<file path="config.mk">
export PLATFORM = ihp-sg13g2
export DESIGN_NAME = gray_bus_scheduler_flat
export DESIGN_NICKNAME = d
export VERILOG_FILES = /design/src/rtl/gray_bus_pkg.sv /design/src/rtl/gray_bus_scheduler_if.sv /design/src/rtl/rr_arbiter.sv /design/src/rtl/gray_bus_scheduler.sv /design/src/flat_wrapper.sv
export SDC_FILE = /design/constraint.sdc
export NUM_CORES = 1
export LEC_CHECK = 0
export BUFFER_PORTS_ARGS = -buffer_cell sg13g2_buf_2
export CAP_MARGIN = 0
export CORE_MARGIN = 20
export CORE_UTILIZATION = 48
export DETAILED_ROUTE_END_ITERATION = 10
export PLACE_DENSITY = 0.8
export SLEW_MARGIN = 5
export SYNTH_ARGS = -nofsm -noshare
export SYNTH_HDL_FRONTEND = slang
export SYNTH_SLANG_ARGS = --single-unit
</file>
<file path="constraint.sdc">
create_clock -name ck -period 2.5 [get_ports ck]
set_input_delay 0.5 -clock ck [delete_from_list [all_inputs] [get_ports ck]]
set_output_delay 0.5 -clock ck [all_outputs]
set_load 0.03 [all_outputs]
</file>
<file path="src/rtl/gray_bus_pkg.sv">
// Shared constants and helpers for the Gray-coded bus scheduler.
package gray_bus_pkg;

  localparam int unsigned DEF_W    = 8;
  localparam int unsigned DEF_NREQ = 4;
  localparam int unsigned DEF_CNTW = 16;
  localparam int unsigned DEF_IDW  = $clog2(DEF_NREQ);
  localparam int unsigned PCW      = $clog2(DEF_W + 1);

  // Number of set bits in one bus word.
  function automatic logic [PCW-1:0] popcount(input logic [DEF_W-1:0] x);
    logic [PCW-1:0] n;
    n = '0;
    for (int unsigned i = 0; i < DEF_W; i++) n = n + PCW'(x[i]);
    return n;
  endfunction

endpackage

</file>
<file path="src/rtl/gray_bus_scheduler_if.sv">
// Requester, link-feedback and receiver signals of the bus scheduler.
interface gray_bus_scheduler_if
  import gray_bus_pkg::*;
#(
  parameter int unsigned W    = DEF_W,
  parameter int unsigned NREQ = DEF_NREQ,
  parameter int unsigned CNTW = DEF_CNTW
) ();

  localparam int unsigned IDW = $clog2(NREQ);

  logic [NREQ-1:0]   req;
  logic [NREQ*W-1:0] data;
  logic              pause;
  logic [NREQ-1:0]   gnt;
  logic [W-1:0]      enc_a;
  logic [W-1:0]      enc_b;
  logic [W-1:0]      dec_c;
  logic              rx_valid;
  logic [IDW-1:0]    rx_id;
  logic [W-1:0]      rx_data;
  logic              clr_cnt;
  logic [CNTW-1:0]   toggle_cnt;

  modport master (
    output req, data, pause, enc_b, dec_c, clr_cnt,
    input  gnt, enc_a, rx_valid, rx_id, rx_data, toggle_cnt
  );

  modport slave (
    input  req, data, pause, enc_b, dec_c, clr_cnt,
    output gnt, enc_a, rx_valid, rx_id, rx_data, toggle_cnt
  );

endinterface

</file>
<file path="src/rtl/rr_arbiter.sv">
// Combinational round-robin arbiter: first set request at or after ptr wins.
module rr_arbiter #(
  parameter int unsigned NREQ = 4,
  parameter int unsigned IDW  = $clog2(NREQ)
) (
  input  logic            en,
  input  logic [NREQ-1:0] req,
  input  logic [IDW-1:0]  ptr,
  output logic [NREQ-1:0] gnt,
  output logic [IDW-1:0]  win
);

  logic        found;
  int unsigned idx;

  always_comb begin
    gnt   = '0;
    win   = '0;
    found = 1'b0;
    idx   = 0;
    for (int unsigned k = 0; k < NREQ; k++) begin
      idx = 32'(ptr) + k;
      if (idx >= NREQ) idx = idx - NREQ;
      if (en && !found && req[idx]) begin
        found    = 1'b1;
        gnt[idx] = 1'b1;
        win      = IDW'(idx);
      end
    end
  end

endmodule

</file>
<file path="src/rtl/gray_bus_scheduler.sv">
// Round-robin scheduler sharing one Gray-coded bus link, with tag return and toggle count.
module gray_bus_scheduler
  import gray_bus_pkg::*;
#(
  parameter int unsigned W    = DEF_W,
  parameter int unsigned NREQ = DEF_NREQ,
  parameter int unsigned CNTW = DEF_CNTW
) (
  input logic                ck,
  input logic                rst,
  gray_bus_scheduler_if.slave bus
);

  localparam int unsigned IDW = $clog2(NREQ);
  localparam int unsigned SW  = CNTW + 1;

  logic [IDW-1:0]  ptr_q, win, ptr_nxt;
  logic            issue;
  logic [W-1:0]    word_sel;
  logic [W-1:0]    enc_a_q, enc_b_q;
  logic            v1_q, v2_q, v3_q;
  logic [IDW-1:0]  id1_q, id2_q, id3_q;
  logic [CNTW-1:0] cnt_q, cnt_nxt;
  logic [SW-1:0]   cnt_sum;

  // Grants are suppressed during reset and while paused.
  rr_arbiter #(.NREQ(NREQ), .IDW(IDW)) u_arb (
    .en  (rst & ~bus.pause),
    .req (bus.req),
    .ptr (ptr_q),
    .gnt (bus.gnt),
    .win (win)
  );

  assign issue    = |bus.gnt;
  assign word_sel = bus.data[win*W +: W];
  assign ptr_nxt  = (win == IDW'(NREQ - 1)) ? '0 : IDW'(win + IDW'(1));

  // Saturating toggle accumulation; clear wins over the increment.
  always_comb begin
    cnt_sum = SW'(cnt_q) + SW'(popcount(DEF_W'(bus.enc_b ^ enc_b_q)));
    cnt_nxt = cnt_sum[CNTW] ? '1 : cnt_sum[CNTW-1:0];
    if (bus.clr_cnt) cnt_nxt = '0;
  end

  always_ff @(posedge ck or negedge rst) begin
    if (!rst) begin
      enc_a_q <= '0;
      ptr_q   <= '0;
      v1_q    <= 1'b0;
      v2_q    <= 1'b0;
      v3_q    <= 1'b0;
      id1_q   <= '0;
      id2_q   <= '0;
      id3_q   <= '0;
      enc_b_q <= '0;
      cnt_q   <= '0;
    end else begin
      if (issue) begin
        enc_a_q <= word_sel;
        ptr_q   <= ptr_nxt;
      end
      v1_q    <= issue;
      id1_q   <= win;
      v2_q    <= v1_q;
      id2_q   <= id1_q;
      v3_q    <= v2_q;
      id3_q   <= id2_q;
      enc_b_q <= bus.enc_b;
      cnt_q   <= cnt_nxt;
    end
  end

  assign bus.enc_a      = enc_a_q;
  assign bus.rx_valid   = v3_q;
  assign bus.rx_id      = id3_q;
  assign bus.rx_data    = bus.dec_c;
  assign bus.toggle_cnt = cnt_q;

endmodule

</file>
<file path="src/flat_wrapper.sv">
// flat-port wrapper written by rule: the top's interface ports become plain ports
module gray_bus_scheduler_flat import gray_bus_pkg::*;
#(
  parameter int unsigned W    = DEF_W,
  parameter int unsigned NREQ = DEF_NREQ,
  parameter int unsigned CNTW = DEF_CNTW
)
  (ck, rst, bus_req, bus_data, bus_pause, bus_enc_b, bus_dec_c, bus_clr_cnt, bus_gnt, bus_enc_a, bus_rx_valid, bus_rx_id, bus_rx_data, bus_toggle_cnt);
  gray_bus_scheduler_if #(.W(W), .NREQ(NREQ), .CNTW(CNTW)) bus_i ();
  input logic ck;
  input logic rst;
  input wire logic [$bits(bus_i.req)-1:0] bus_req;
  input wire logic [$bits(bus_i.data)-1:0] bus_data;
  input wire logic [$bits(bus_i.pause)-1:0] bus_pause;
  input wire logic [$bits(bus_i.enc_b)-1:0] bus_enc_b;
  input wire logic [$bits(bus_i.dec_c)-1:0] bus_dec_c;
  input wire logic [$bits(bus_i.clr_cnt)-1:0] bus_clr_cnt;
  output wire logic [$bits(bus_i.gnt)-1:0] bus_gnt;
  output wire logic [$bits(bus_i.enc_a)-1:0] bus_enc_a;
  output wire logic [$bits(bus_i.rx_valid)-1:0] bus_rx_valid;
  output wire logic [$bits(bus_i.rx_id)-1:0] bus_rx_id;
  output wire logic [$bits(bus_i.rx_data)-1:0] bus_rx_data;
  output wire logic [$bits(bus_i.toggle_cnt)-1:0] bus_toggle_cnt;
  assign bus_i.req = bus_req;
  assign bus_i.data = bus_data;
  assign bus_i.pause = bus_pause;
  assign bus_i.enc_b = bus_enc_b;
  assign bus_i.dec_c = bus_dec_c;
  assign bus_i.clr_cnt = bus_clr_cnt;
  assign bus_gnt = bus_i.gnt;
  assign bus_enc_a = bus_i.enc_a;
  assign bus_rx_valid = bus_i.rx_valid;
  assign bus_rx_id = bus_i.rx_id;
  assign bus_rx_data = bus_i.rx_data;
  assign bus_toggle_cnt = bus_i.toggle_cnt;
  gray_bus_scheduler #(.W(W), .NREQ(NREQ), .CNTW(CNTW)) u_core (.ck(ck), .rst(rst), .bus(bus_i));
endmodule
</file>
## Yosys cells after proc, flatten, opt, wreduce, memory -nomap -nowiden

Cells that the tools add are included.

- Register bits: 43
- Latch bits: 0
- Memory bits (writable): 0
- Memory bits (read-only): 0
- Input port bits: 56
- Output and inout bits: 39
- Logic and storage cells: 95
- Memories: 0

- Add/subtract/negate cells: 16
- Multiply operators: 0
- Divide/modulo/power cells: 0
- Order comparisons: 12
- Eq/ne operators: 1
- Shift operators: 1
- Muxes and demuxes: 34
- Bitwise operators: 6
- Reductions and logical operators: 15

Operators by type and width:

| kind | number |
|---|---|
| greater-or-equal comparator 32 x 1 -> 1 bit, second input constant | 4 |
| less-than comparator 32 x 3 -> 1 bit, second input constant | 4 |
| two-way mux 32 bit | 4 |
| two-way mux 16 bit | 2 |
| indexed part select 32 x 6 -> 8 bit | 1 |
| adder 4 x 1 -> 4 bit | 6 |
| adder 16 x 4 -> 17 bit | 1 |
| two-way mux 4 bit | 4 |
| bitwise OR 4 bit | 3 |
| subtractor 3 x 3 -> 4 bit, second input constant | 3 |
| logical AND 1 bit | 11 |
| two-way mux 1 bit | 11 |
| two-way mux 2 bit | 5 |
| greater-or-equal comparator 3 bit, second input constant | 3 |
| binary-select mux 1 bit (select 2 bit) | 4 |
| demux 1 bit (select 2 bit) | 4 |
| bitwise XOR 8 bit | 1 |
| adder 2 x 2 -> 3 bit, second input constant | 2 |
| OR reduction 4 bit | 1 |
| subtractor 2 x 3 -> 4 bit, second input constant | 1 |
| adder 2 x 1 -> 3 bit, second input constant | 1 |
| greater-or-equal comparator 2 x 3 -> 1 bit, second input constant | 1 |
| logical NOT 1 bit | 3 |
| adder 1 x 1 -> 2 bit | 1 |
| 4 further kinds | 4 |

## Depth between registers and ports, before layout

Gate-level depths: netlist of the first run.

- Depth after elaboration: 20
- Gate-level depth with buffers: 12
- Mapped depth without buffers: 11

## By module

A second synthesis of the first run with hierarchy kept.

- Cell total of the unflattened synthesis: 302
- Area total of the unflattened synthesis: 5002.2 µm²

Modules (own cells, without submodules):

| module | instances | cells each | area an instance (µm²) | seq. area each (µm²) |
|---|---|---|---|---|
| gray_bus_scheduler | 1 | 266 | 4653.9 | 2106.5 |
| rr_arbiter | 1 | 36 | 348.3 | 0.0 |

## Worst setup path before layout of the first run

Ideal clock, no wire load.

- Path type: input -> register
- Start: in bus_enc_b[1]
- End: reg u_core.cnt_q[1], in the netlist u_core.bus.toggle_cnt[1]
- Library setup time: 127 ps
- Data arrival time: 2290 ps
- Required time: 2373 ps
- Path slack: 83 ps
- Cell stages on the path: 11
- Path buffers: 0
- Path through: xnor2_1 xnor2_1 xnor2_1 xnor2_1 a21o_2 a22oi_1 a221oi_1 o21ai_1 o21ai_1 nand2b_2 a21oi_1

- Cells in the longest elaborated chain, start to end: 11

Ends and longest elaborated chain:

| what | RTL line | text |
|---|---|---|
| start: declaration | flat_wrapper.sv:15 | `input wire logic [$bits(bus_i.enc_b)-1:0] bus_enc_b;` |
| bitwise XOR 8 bit | gray_bus_scheduler.sv:41 | `cnt_sum = SW'(cnt_q) + SW'(popcount(DEF_W'(bus.enc_b ^ enc_b_q)));` |
| adder 1 x 1 -> 2 bit | gray_bus_pkg.sv:14 | `for (int unsigned i = 0; i < DEF_W; i++) n = n + PCW'(x[i]);` |
| adder 4 x 1 -> 4 bit (6 in series) | gray_bus_pkg.sv:14 |  |
| adder 16 x 4 -> 17 bit | gray_bus_scheduler.sv:41 |  |
| two-way mux 16 bit | gray_bus_scheduler.sv:42 | `cnt_nxt = cnt_sum[CNTW] ? '1 : cnt_sum[CNTW-1:0];` |
| two-way mux 16 bit | gray_bus_scheduler.sv:43 | `if (bus.clr_cnt) cnt_nxt = '0;` |
| net u_core.cnt_nxt[1] | gray_bus_scheduler.sv:23 | `logic [CNTW-1:0] cnt_q, cnt_nxt;` |
| end signal: assignment | gray_bus_scheduler.sv:70 | `cnt_q <= cnt_nxt;` |
| end: declaration | gray_bus_scheduler.sv:23 |  |

The timed path passes the listed nets, and every way through them passes these cells.
A chain may end at the register's enable or synchronous reset.

## Worst setup path after layout of the first run

- Start: in bus_enc_b[0]
- End: reg u_core.cnt_q[9], in the netlist u_core.bus.toggle_cnt[9]

Same word-level chain as after synthesis.

==> qor.yml, run 1 <==
yosysSeqAreaShare_pct: 42.5
tns_ps: 0
placed_area_um2: 5760
hold_viol: 0
drv_fanout: 0
p_sw_share_pct: 29.4
coreArea_um2: 9950
worst_ep_arrival_time_ps: 2420
antenna_found_initial: 0
switching_power_mw: 0.723
ff2ff_path_depth: 12
cts_resized: 0
place_inst: 387
mostFrequentLayoutCells: "80 x buf_2, 43 x dfrbpq_1, 27 x a21oi_1"
die_area_um2: 20100
clock-sinks: 43
combPwrFrac_pct: 38.7
status: "complete, no violations"
syn_avg_cell_area_um2: 16.8
max_stage_delay_ps: 210
wl_metal4_um: 259
reg2reg_from: "u_core.enc_b_q[0]"
root_buffer: "buf_4"
worst_slew_pin_slew_ps: 258
place.gp.congestion: 0.592
fp.dieW_um: 142
nets: 454
ios: 95
multi_input_area_um2: 2660
slew_headroom_pct: 89.7
regToRegSetupSlack_ps: 320
route.detailed.drc: 0
start_kind: "input port"
synthFlopType: "dfrbpq_1"
yosysTopAreaCellShare_pct: 42.5
end_kind: "flip-flop"
synth.distinct_cells: 34
numCtsBuffers: 9
maxCapViolCount: 0
p_total_mw: 2.46
fin_area_um2: 5920
cp_max_fo: 7
p_seq_share_pct: 49.3
clk_pin_slew_worst_paths_ps: 50
final_common_cell: "buf_2"
instances_no_fill: 401
holdPathEnd: "u_core.id2_q[1]"
grt_pass1_vias: 2506
setup_violations: 0
leakage_nw: 284
regArea_um2: 2110
worstPathRequired_ps: 2590
n_fill_cell: 537
synth_top_area_cell: "dfrbpq_1"
p_per_area_nw_per_um2: 415
diodes: 0
rsz0062_at_grt: "no"
hpwlAfterDp_mm: 8.38
maxSlewViolCount: 0
ys_warn_count: 1
htree_num_levels: 3
hold_depth: 0
timing.rr.end: "u_core.bus.toggle_cnt[9]"
worst_ir_drop_vdd_v: 0.00345
initial_utilization_pct: 49.9
hp-start: "u_core.id1_q[1]"
ys_top_cells_by_area: "dfrbpq_1 42%, xnor2_1 7.3%, mux4_1 6.9%"
syn_inst: 295
dr_wl_metal3_mm: 4.65
cp_slowest_cell: "mux2_1"
syn-cell-area_um2: 4960
wl_per_cell_um: 25.6
grt_first_pass_wirelength_mm: 16.0
hp-class: "flip-flop to flip-flop"
grt_max_degree: 9
power_frac_clock_pct: 12.0
critical_path_class: "input port to flip-flop"
drt_iter0_markers: 180
ant_nets: 0
crit_chain: "buf_2 > xnor2_1 > xnor2_1 > buf_1 > nand2_1 > a21oi_1 > or3_1 > and2_1 > mux2_1 > a21o_1 > a21oi_1 > nand3_1 > a221oi_1"
clock.fmax_ghz: 0.429
cts_hold_buf: 0
clk_latency_ps: 230
taps: 0
crit_buf_inv: 2
cts_tree: "built"
dr_total_vias: 2470
clockBufferDepth: 2
fin_util_pct: 59.5
routed_wl_mm: 10.3
drive_gt1_share_pct: 23.9
synth_fp_nets: 351
metal2_length_mm: 5.35
post-route-period-util_pct: 93.2
postCtsSetupBuffers: 0
drtPass1Iterations: 4
internal_power_mw: 1.73
grtUsageTotal_pct: 7.11
skew_ps: 3.86
numPortBuffers: 78
period_needed_ps: 2330
grt_overflow: 0
area_delta_synth_final_pct: 19.3
ys_ff_latch: 43
rows: 26
vias_per_cell: 6.16
cp_top_family: "compound AO/OA/AOI/OAI gates"
die_h_um: 142
## registers in the layout (all words and copies together), names as in the netlist
register and cells:
u_core.v2_q 1, u_core.bus.toggle_cnt 16, u_core.enc_b_q 8, u_core.bus.enc_a 8, u_core.id1_q 2, u_core.ptr_q 2, u_core.v1_q 1, u_core.bus.rx_id 2
u_core.id2_q 2, u_core.bus.rx_valid 1
## synth_stat cells, types with 6 or more instances
cell type,n
mux2_1,15
buf_1,12
xnor2_1,25
nand2b_1,9
nand2_1,20
a21oi_1,27
nor2_1,22
and2_1,7
nor3_1,8
nand3_1,9
nor2b_1,6
o21ai_1,20
mux4_1,9
a221oi_1,8
inv_1,14
dfrbpq_1,43
## worst max path at each step
stage / end / slack [ps] / cells past startpoint / start
final: u_core.bus.toggle_cnt[9] / 170 / 13 / bus_enc_b[0]
after global routing: u_core.bus.toggle_cnt[9] / 5 / 13 / bus_enc_b[0]
after CTS: u_core.bus.toggle_cnt[9] / 220 / 13 / bus_enc_b[0]
after detailed placement: u_core.bus.toggle_cnt[9] / -10 / 13 / bus_enc_b[0]
after global placement: u_core.bus.toggle_cnt[13] / 50 / 13 / bus_enc_b[2]
after floorplan: u_core.bus.toggle_cnt[1] / 80 / 11 / bus_enc_b[1]
## per-layer routing
metal	GRT usage, %	part of all wire (%)	up-vias
Metal5	0	0	-
Metal4	0.118	2.5	0
Metal3	11.1	45	57
Metal2	18.1	52	1122
Metal1	-	-	1291
## worst register-to-register path, delay by kind of cell, from the launching register on
kind	cells	stage delay (ps)
muxes	1	210
DFF	1	190
AOI/OAI and AO/OA	4	590
buffers and inverters	1	140
xor gates and xnor gates	2	330
and+or+nand+nor	4	570
## cell type report
cell class                 instances  area share, %
clock buffer                       9           2.21
clock inverter                     5          0.460
inverter                          14           1.29
multi-input combinational        224           45.0
sequential                        43           35.6
timing repair buffer             106           15.5
## per-stage QoR
step,setup WS (ps),hold slack [ps]
6_report,169,194
5_1_grt,4.92,195
4_1_cts,221,193
3_5_place_dp,-15.0,184
3_3_place_gp,49.5,184
2_1_floorplan,82.7,184
## kinds of logic after synthesis
logic type                count (synthesis)  synth area share [%]
AOI/OAI and AO/OA                        67                  13.9
xor gates and xnor gates                 30                  8.78
DFF                                      43                  42.5
buffers and inverters                    28                  3.88
and+or+nand+nor                         101                  17.8
muxes                                    26                  13.2
## power groups by stage
stage | logic (mW) | clock network (mW) | registers [mW]
final | 0.952 | 0.295 | 1.21
after global placement | 0.925 | 0 | 1.22
after global routing | 1.03 | 0.331 | 1.22
after floorplan | 0.613 | 0 | 1.30
after CTS | 0.950 | 0.308 | 1.21
after detailed placement | 0.949 | 0 | 1.22
Note: power is estimated with default switching activity, not from simulation.
==> inputs of run 2 (changes only) <==
--- a/config.mk
+++ b/config.mk
@@ -7,7 +7,7 @@
 export LEC_CHECK = 0
 export BUFFER_PORTS_ARGS = -buffer_cell sg13g2_buf_2
 export CAP_MARGIN = 0
-export CORE_MARGIN = 20
+export CORE_ASPECT_RATIO = 1.75
 export CORE_UTILIZATION = 48
 export DETAILED_ROUTE_END_ITERATION = 10
 export PLACE_DENSITY = 0.8
==> run 2 against run 1 <==
  * Non-clock buffer count decreased by 2
  * Utilization decreased by 0.79 points
  * Sequential share of layout area about the same
  * Clock power about the same
  * Combinational power increased by 1%
  * Die area decreased by 5.5%
  * Flip-flop and latch count unchanged
  * Wire length increased by 2.1%
  * Sequential power about the same
  * Worst setup slack got worse by 0.52 ps
  * Final cell count decreased by 0.50%
  * Critical path depth increased by 1
==> qor.yml, run 2 (same netlist as run 1, synthesis figures left out) <==
p_per_area_nw_per_um2: 416
worst_ir_drop_vdd_v: 0.00357
vias_per_cell: 6.35
holdWs_ps: 191
hp-start: "u_core.id1_q[0]"
die_h_um: 170
regToRegSetupSlack_ps: 310
maxSlewViolCount: 0
drt_iter0_markers: 215
metal2_length_mm: 6.31
clock-sinks: 43
die_area_um2: 19000
hold_viol: 0
start_kind: "input port"
wl_per_cell_um: 26.3
dr_wl_metal3_mm: 3.82
worstPathRequired_ps: 2600
slew_headroom_pct: 88.9
clk_pin_slew_worst_paths_ps: 50
rsz0062_at_grt: "no"
diodes: 0
numPortBuffers: 78
period_needed_ps: 2330
root_buffer: "buf_4"
final_common_cell: "buf_2"
reg2reg_from: "u_core.enc_b_q[1]"
worst_ep_arrival_time_ps: 2430
grtUsageTotal_pct: 7.93
skew_ps: 5.14
clockBufferDepth: 2
hp-class: "flip-flop to flip-flop"
htree_num_levels: 3
nets: 452
maxCapViolCount: 0
grt_overflow: 0
critPathLaunch: "bus_enc_b[1]"
clock.fmax_ghz: 0.429
wl_metal4_um: 339
ant_nets: 0
tns_ps: 0
critical_path_class: "input port to flip-flop"
antenna_found_initial: 0
route.detailed.drc: 0
combPwrFrac_pct: 39.1
p_seq_share_pct: 49.0
cp_max_fo: 5
initial_utilization_pct: 49.1
area_delta_synth_final_pct: 19.4
end_kind: "flip-flop"
leakage_nw: 290
switching_power_mw: 0.726
fp.dieW_um: 112
dp_slack_ps: -39.1
internal_power_mw: 1.74
n_fill_cell: 559
fin_util_pct: 58.7
hpwlAfterDp_mm: 8.66
clk_latency_ps: 230
coreArea_um2: 10100
worst_slew_pin_slew_ps: 278
numCtsBuffers: 9
place.gp.congestion: 0.599
mostFrequentLayoutCells: "79 x buf_2, 43 x dfrbpq_1, 26 x a21oi_1"
status: "complete, no violations"
p_total_mw: 2.46
drv_fanout: 0
post-route-period-util_pct: 93.3
drtPass1Iterations: 4
grt_pass1_vias: 2528
power_frac_clock_pct: 11.9
p_sw_share_pct: 29.5
routed_wl_mm: 10.5
rows: 35
taps: 0
dr_total_vias: 2534
worst_slack_ps: 169
drive_gt1_share_pct: 24.3
cts_tree: "built"
largest_register_ffs: 16
grt_first_pass_wirelength_mm: 16.6
grt_max_degree: 9
ios: 95
setup_violations: 0
==> run 2: cell types whose count changed in the layout (fill, tap and decap cells not counted), sizes merged <==
cell and change:
buf -2
==> run 2: layout make-up <==
| class | count | area (um2) | area share (%) |
|---|---|---|---|
| clock inverters | 5 | 27.2 | 0.459 |
| flip-flops and latches | 43 | 2110 | 35.6 |
| inverters | 14 | 76.2 | 1.29 |
| repair buffers | 104 | 914 | 15.4 |
| clock buffers | 9 | 131 | 2.21 |
| multi-input cells | 224 | 2670 | 45.1 |
==> run 2: worst max-delay path: stages <==
cell,delay (ps)
buf_2,60
xnor2_1,170
xnor2_1,160
buf_1,130
nand4_1,60
nand4_1,150
o21ai_1,200
and2_1,190
a221oi_1,100
a221oi_1,270
buf_1,160
a21oi_1,90
xnor2_1,110
a21oi_1,80
==> run 2: path summary, 6_finish.rpt <==
| path | endpoint | depth (start not counted) |
|---|---|---|
| hold / removal | u_core.id2_q[0] | 0 |
| min in group asynchronous | u_core.bus.toggle_cnt[13] | 2 |
| max in group asynchronous | u_core.enc_b_q[1] | 4 |
| hold reg to reg | u_core.id2_q[0] | 0 |
| setup / recovery | u_core.bus.toggle_cnt[8] | 14 |
| setup reg to reg | u_core.bus.toggle_cnt[8] | 13 |
==> run 2: metrics by stage <==
step / cell area, um2 / instances
global placement: 5760 / 385
finish: 5920 / 399
detailed placement: 5760 / 385
CTS: 5920 / 399
floorplan: 4960 / 295
global route: 5920 / 399
==> run 2: power by group through the flow <==
stage                     sequential (mW)  clock [mW]  combinational [mW]
final                                1.21       0.292               0.964
after global routing                 1.22       0.328                1.05
after CTS                            1.21       0.299               0.963
after detailed placement             1.22           0               0.962
after global placement               1.22           0               0.942
after floorplan                      1.30           0               0.613
==> run 2: repair_timing <==
action,in CTS,in global routing
gates resized for setup,0,1
endpoints found under the hold margin,0,0
setup endpoints to repair,0,1
hold buffers,0,0
setup buffers,0,0
==> run 2: layer usage <==
metal	track usage, %	vias to the layer above	share of wire (%)
Metal5	0	-	0.15
Metal4	0.0251	4	3.2
Metal3	10.0	87	36
Metal1	-	1288	-
Metal2	23.3	1155	60
==> inputs of run 3 (changes only) <==
--- a/config.mk
+++ b/config.mk
@@ -5,11 +5,13 @@
 export SDC_FILE = /design/constraint.sdc
 export NUM_CORES = 1
 export LEC_CHECK = 0
+export ABC_AREA = 1
 export BUFFER_PORTS_ARGS = -buffer_cell sg13g2_buf_2
 export CAP_MARGIN = 0
 export CORE_ASPECT_RATIO = 1.75
-export CORE_UTILIZATION = 48
+export CORE_UTILIZATION = 47
 export DETAILED_ROUTE_END_ITERATION = 10
+export MAX_ROUTING_LAYER = Metal4
 export PLACE_DENSITY = 0.8
 export SLEW_MARGIN = 5
 export SYNTH_ARGS = -nofsm -noshare
==> run 3 against run 2 <==
  * The run now ends with setup timing unresolved
  * Critical path type unchanged
  * Combinational power grew 27%
  * Utilization increased by 3.8 points
  * Non-clock buffer count up 32
  * Synthesized cell count is 5.4% higher
  * Clock power shrank 2%
  * Maximum frequency shrank 14%
==> qor.yml, run 3 <==
fp.dieW_um: 110
slew_headroom_pct: 90.6
yosysSeqAreaShare_pct: 45.7
wl_per_cell_um: 21.3
synth_fp_nets: 367
critical_path_class: "input port to flip-flop"
syn_avg_cell_area_um2: 14.8
numPortBuffers: 78
fin_util_pct: 62.4
drv_fanout: 0
hpwlAfterDp_mm: 7.70
holdWs_ps: 197
n_fill_cell: 502
post-route-period-util_pct: 108
drt_iter0_markers: 145
vias_per_cell: 5.35
clock-sinks: 43
rows: 34
coreArea_um2: 9560
diodes: 0
ys_ff_latch: 43
maxCapViolCount: 0
worst_slew_pin_slew_ps: 236
drive_gt1_share_pct: 30.3
largest_register_ffs: 16
ant_nets: 0
busiest_layer: "Metal2"
p_per_area_nw_per_um2: 465
clockBufferDepth: 2
timing.rr.end: "u_core.bus.toggle_cnt[0]"
ff2ff_path_depth: 22
worst_ep_arrival_time_ps: 2800
taps: 0
clk_pin_slew_worst_paths_ps: 40
grt_pass1_vias: 2297
worst_ir_drop_vdd_v: 0.00444
clock.fmax_ghz: 0.369
worstPathRequired_ps: 2600
hp-start: "u_core.id1_q[0]"
htree_num_levels: 3
status: "finished with violations"
hold_viol: 0
synth_top_area_cell: "dfrbpq_1"
ys_top_cells_by_area: "dfrbpq_1 46%, nand3_1 5.7%, o21ai_1 5.7%"
gr-usage-metal2_pct: 22.2
setup_violations: 16
tns_ps: -2930
route.detailed.drc: 0
grt_overflow: 0
clk_latency_ps: 220
ios: 95
nets: 498
violations: "setup timing"
rsz0062_at_grt: "yes"
hold_depth: 0
regToRegSetupSlack_ps: -90
drtPass1Iterations: 4
synth.distinct_cells: 24
place.gp.congestion: 0.662
period_needed_ps: 2710
cts_tree: "built"
worst_slack_ps: -209
skew_ps: 5.01
routed_wl_mm: 9.50
die_area_um2: 18200
dr_total_vias: 2382
syn-cell-area_um2: 4610
syn_inst: 311
cp_max_fo: 6
final_common_cell: "buf_2"
ys_warn_count: 1
synthTopCellsByCount: "43 x dfrbpq_1, 36 x inv_1, 29 x nand3_1, 29 x o21ai_1, 27 x nand2_1"
holdPathEnd: "u_core.id2_q[0]"
grt_max_degree: 9
maxSlewViolCount: 0
initial_utilization_pct: 48.2
root_buffer: "buf_4"
grt_use_metal3_pct: 8.40
numCtsBuffers: 9
grt_use_metal4_pct: 0.520
hp-class: "flip-flop to flip-flop"
synthFlopType: "dfrbpq_1"
area_delta_synth_final_pct: 29.5
mostFrequentLayoutCells: "78 x buf_2, 53 x buf_1, 42 x dfrbpq_1"
yosysTopAreaCellShare_pct: 45.7
leakage_nw: 261
synth_most_common_cell: "dfrbpq_1"
reg2reg_from: "u_core.enc_b_q[0]"
grtUsageTotal_pct: 10.2
die_h_um: 166
antenna_found_initial: 0
end_kind: "flip-flop"
start_kind: "input port"
grt_first_pass_wirelength_mm: 15.0
[run 3: cell types whose count changed after synthesis, moves of 6 or more]
cell / previous run / this run
o21ai_1: 20 / 29
nand2b_1: 9 / 22
xor2_1: 5 / 11
a21oi_2: 1 / 14
inv_1: 14 / 36
and2_1: 7 / 0
nand3_1: 9 / 29
nand2_1: 20 / 27
xnor2_1: 25 / 11
a221oi_1: 8 / 0
a21oi_1: 27 / 12
mux2_1: 15 / 9
mux4_1: 9 / 0
[run 3: logic make-up after synthesis]
| logic type | Yosys count | synth area share (%) |
|---|---|---|
| mux | 9 | 3.54 |
| simple gates | 128 | 23.9 |
| compound gates | 57 | 13.0 |
| flops | 43 | 45.7 |
| buf+inv | 52 | 6.93 |
| xor+xnor | 22 | 6.93 |
[run 3: final cells by class]
class | instances | area (um2) | area share (%)
Clock buffer | 9 | 131 | 2.19
Multi-Input combinational cell | 216 | 2270 | 38.0
Inverter | 36 | 200 | 3.34
Sequential cell | 43 | 2110 | 35.3
Clock inverter | 5 | 27.2 | 0.456
Timing Repair Buffer | 136 | 1240 | 20.7
[run 3: routing by layer]
layer,wire [um],vias to the layer above
Metal2,5910,1001
Metal1,-,1309
Metal3,3140,72
Metal4,446,0
Metal5,0,-
[run 3: worst max-delay path, stage by stage]
cell and delay (ps):
buf_16 60, xnor2_1 120, nand2_1 80, nand3_1 140
nand3_1 90, nand3_1 130, nand2_2 80, a21oi_2 70
xnor2_1 120, inv_2 70, nor2_2 80, or2_1 110
a21oi_2 70, o21ai_1 120, nand2_1 80, nand2_2 40
nand3_1 100, nor3_2 110, nand3_1 150, nor3_2 160
nand3_1 140, buf_4 140, a21oi_2 70
[run 3: power breakdown]
group,total (mW),switching (mW),internal [mW]
Clock,0.285,0.147,0.138
Combinational,1.22,0.691,0.532
Sequential,1.26,0.0647,1.20
Total,2.77,0.903,1.87
[run 3: repair_timing]
action,in CTS,in global routing
pin swaps,25,14
resized for setup,11,13
endpoints found under the setup margin,16,18
setup buffers,12,4
hold buffers,0,0
[run 3: stage by stage]
stage / area (um2) / power [mW] / instances / setup slack, ps
global route: 5970 / 2.93 / 445 / -433
global placement: 5560 / 2.40 / 418 / -263
floorplan: 4630 / 2.08 / 311 / -351
finish: 5970 / 2.77 / 445 / -209
detailed placement: 5560 / 2.44 / 418 / -433
CTS: 5910 / 2.76 / 444 / -124
[run 3: how the worst max path moves through the flow]
stage	from	to	slack, ps	depth (start not counted)
3_3_place_gp	bus_enc_b[2]	u_core.bus.toggle_cnt[14]	-260	21
2_1_floorplan	bus_enc_b[2]	u_core.bus.toggle_cnt[10]	-350	22
3_5_place_dp	bus_enc_b[0]	u_core.bus.toggle_cnt[14]	-430	24
5_1_grt	bus_enc_b[0]	u_core.bus.toggle_cnt[5]	-430	25
4_1_cts	bus_enc_b[1]	u_core.bus.toggle_cnt[14]	-120	26
6_report	bus_enc_b[0]	u_core.bus.toggle_cnt[0]	-210	23
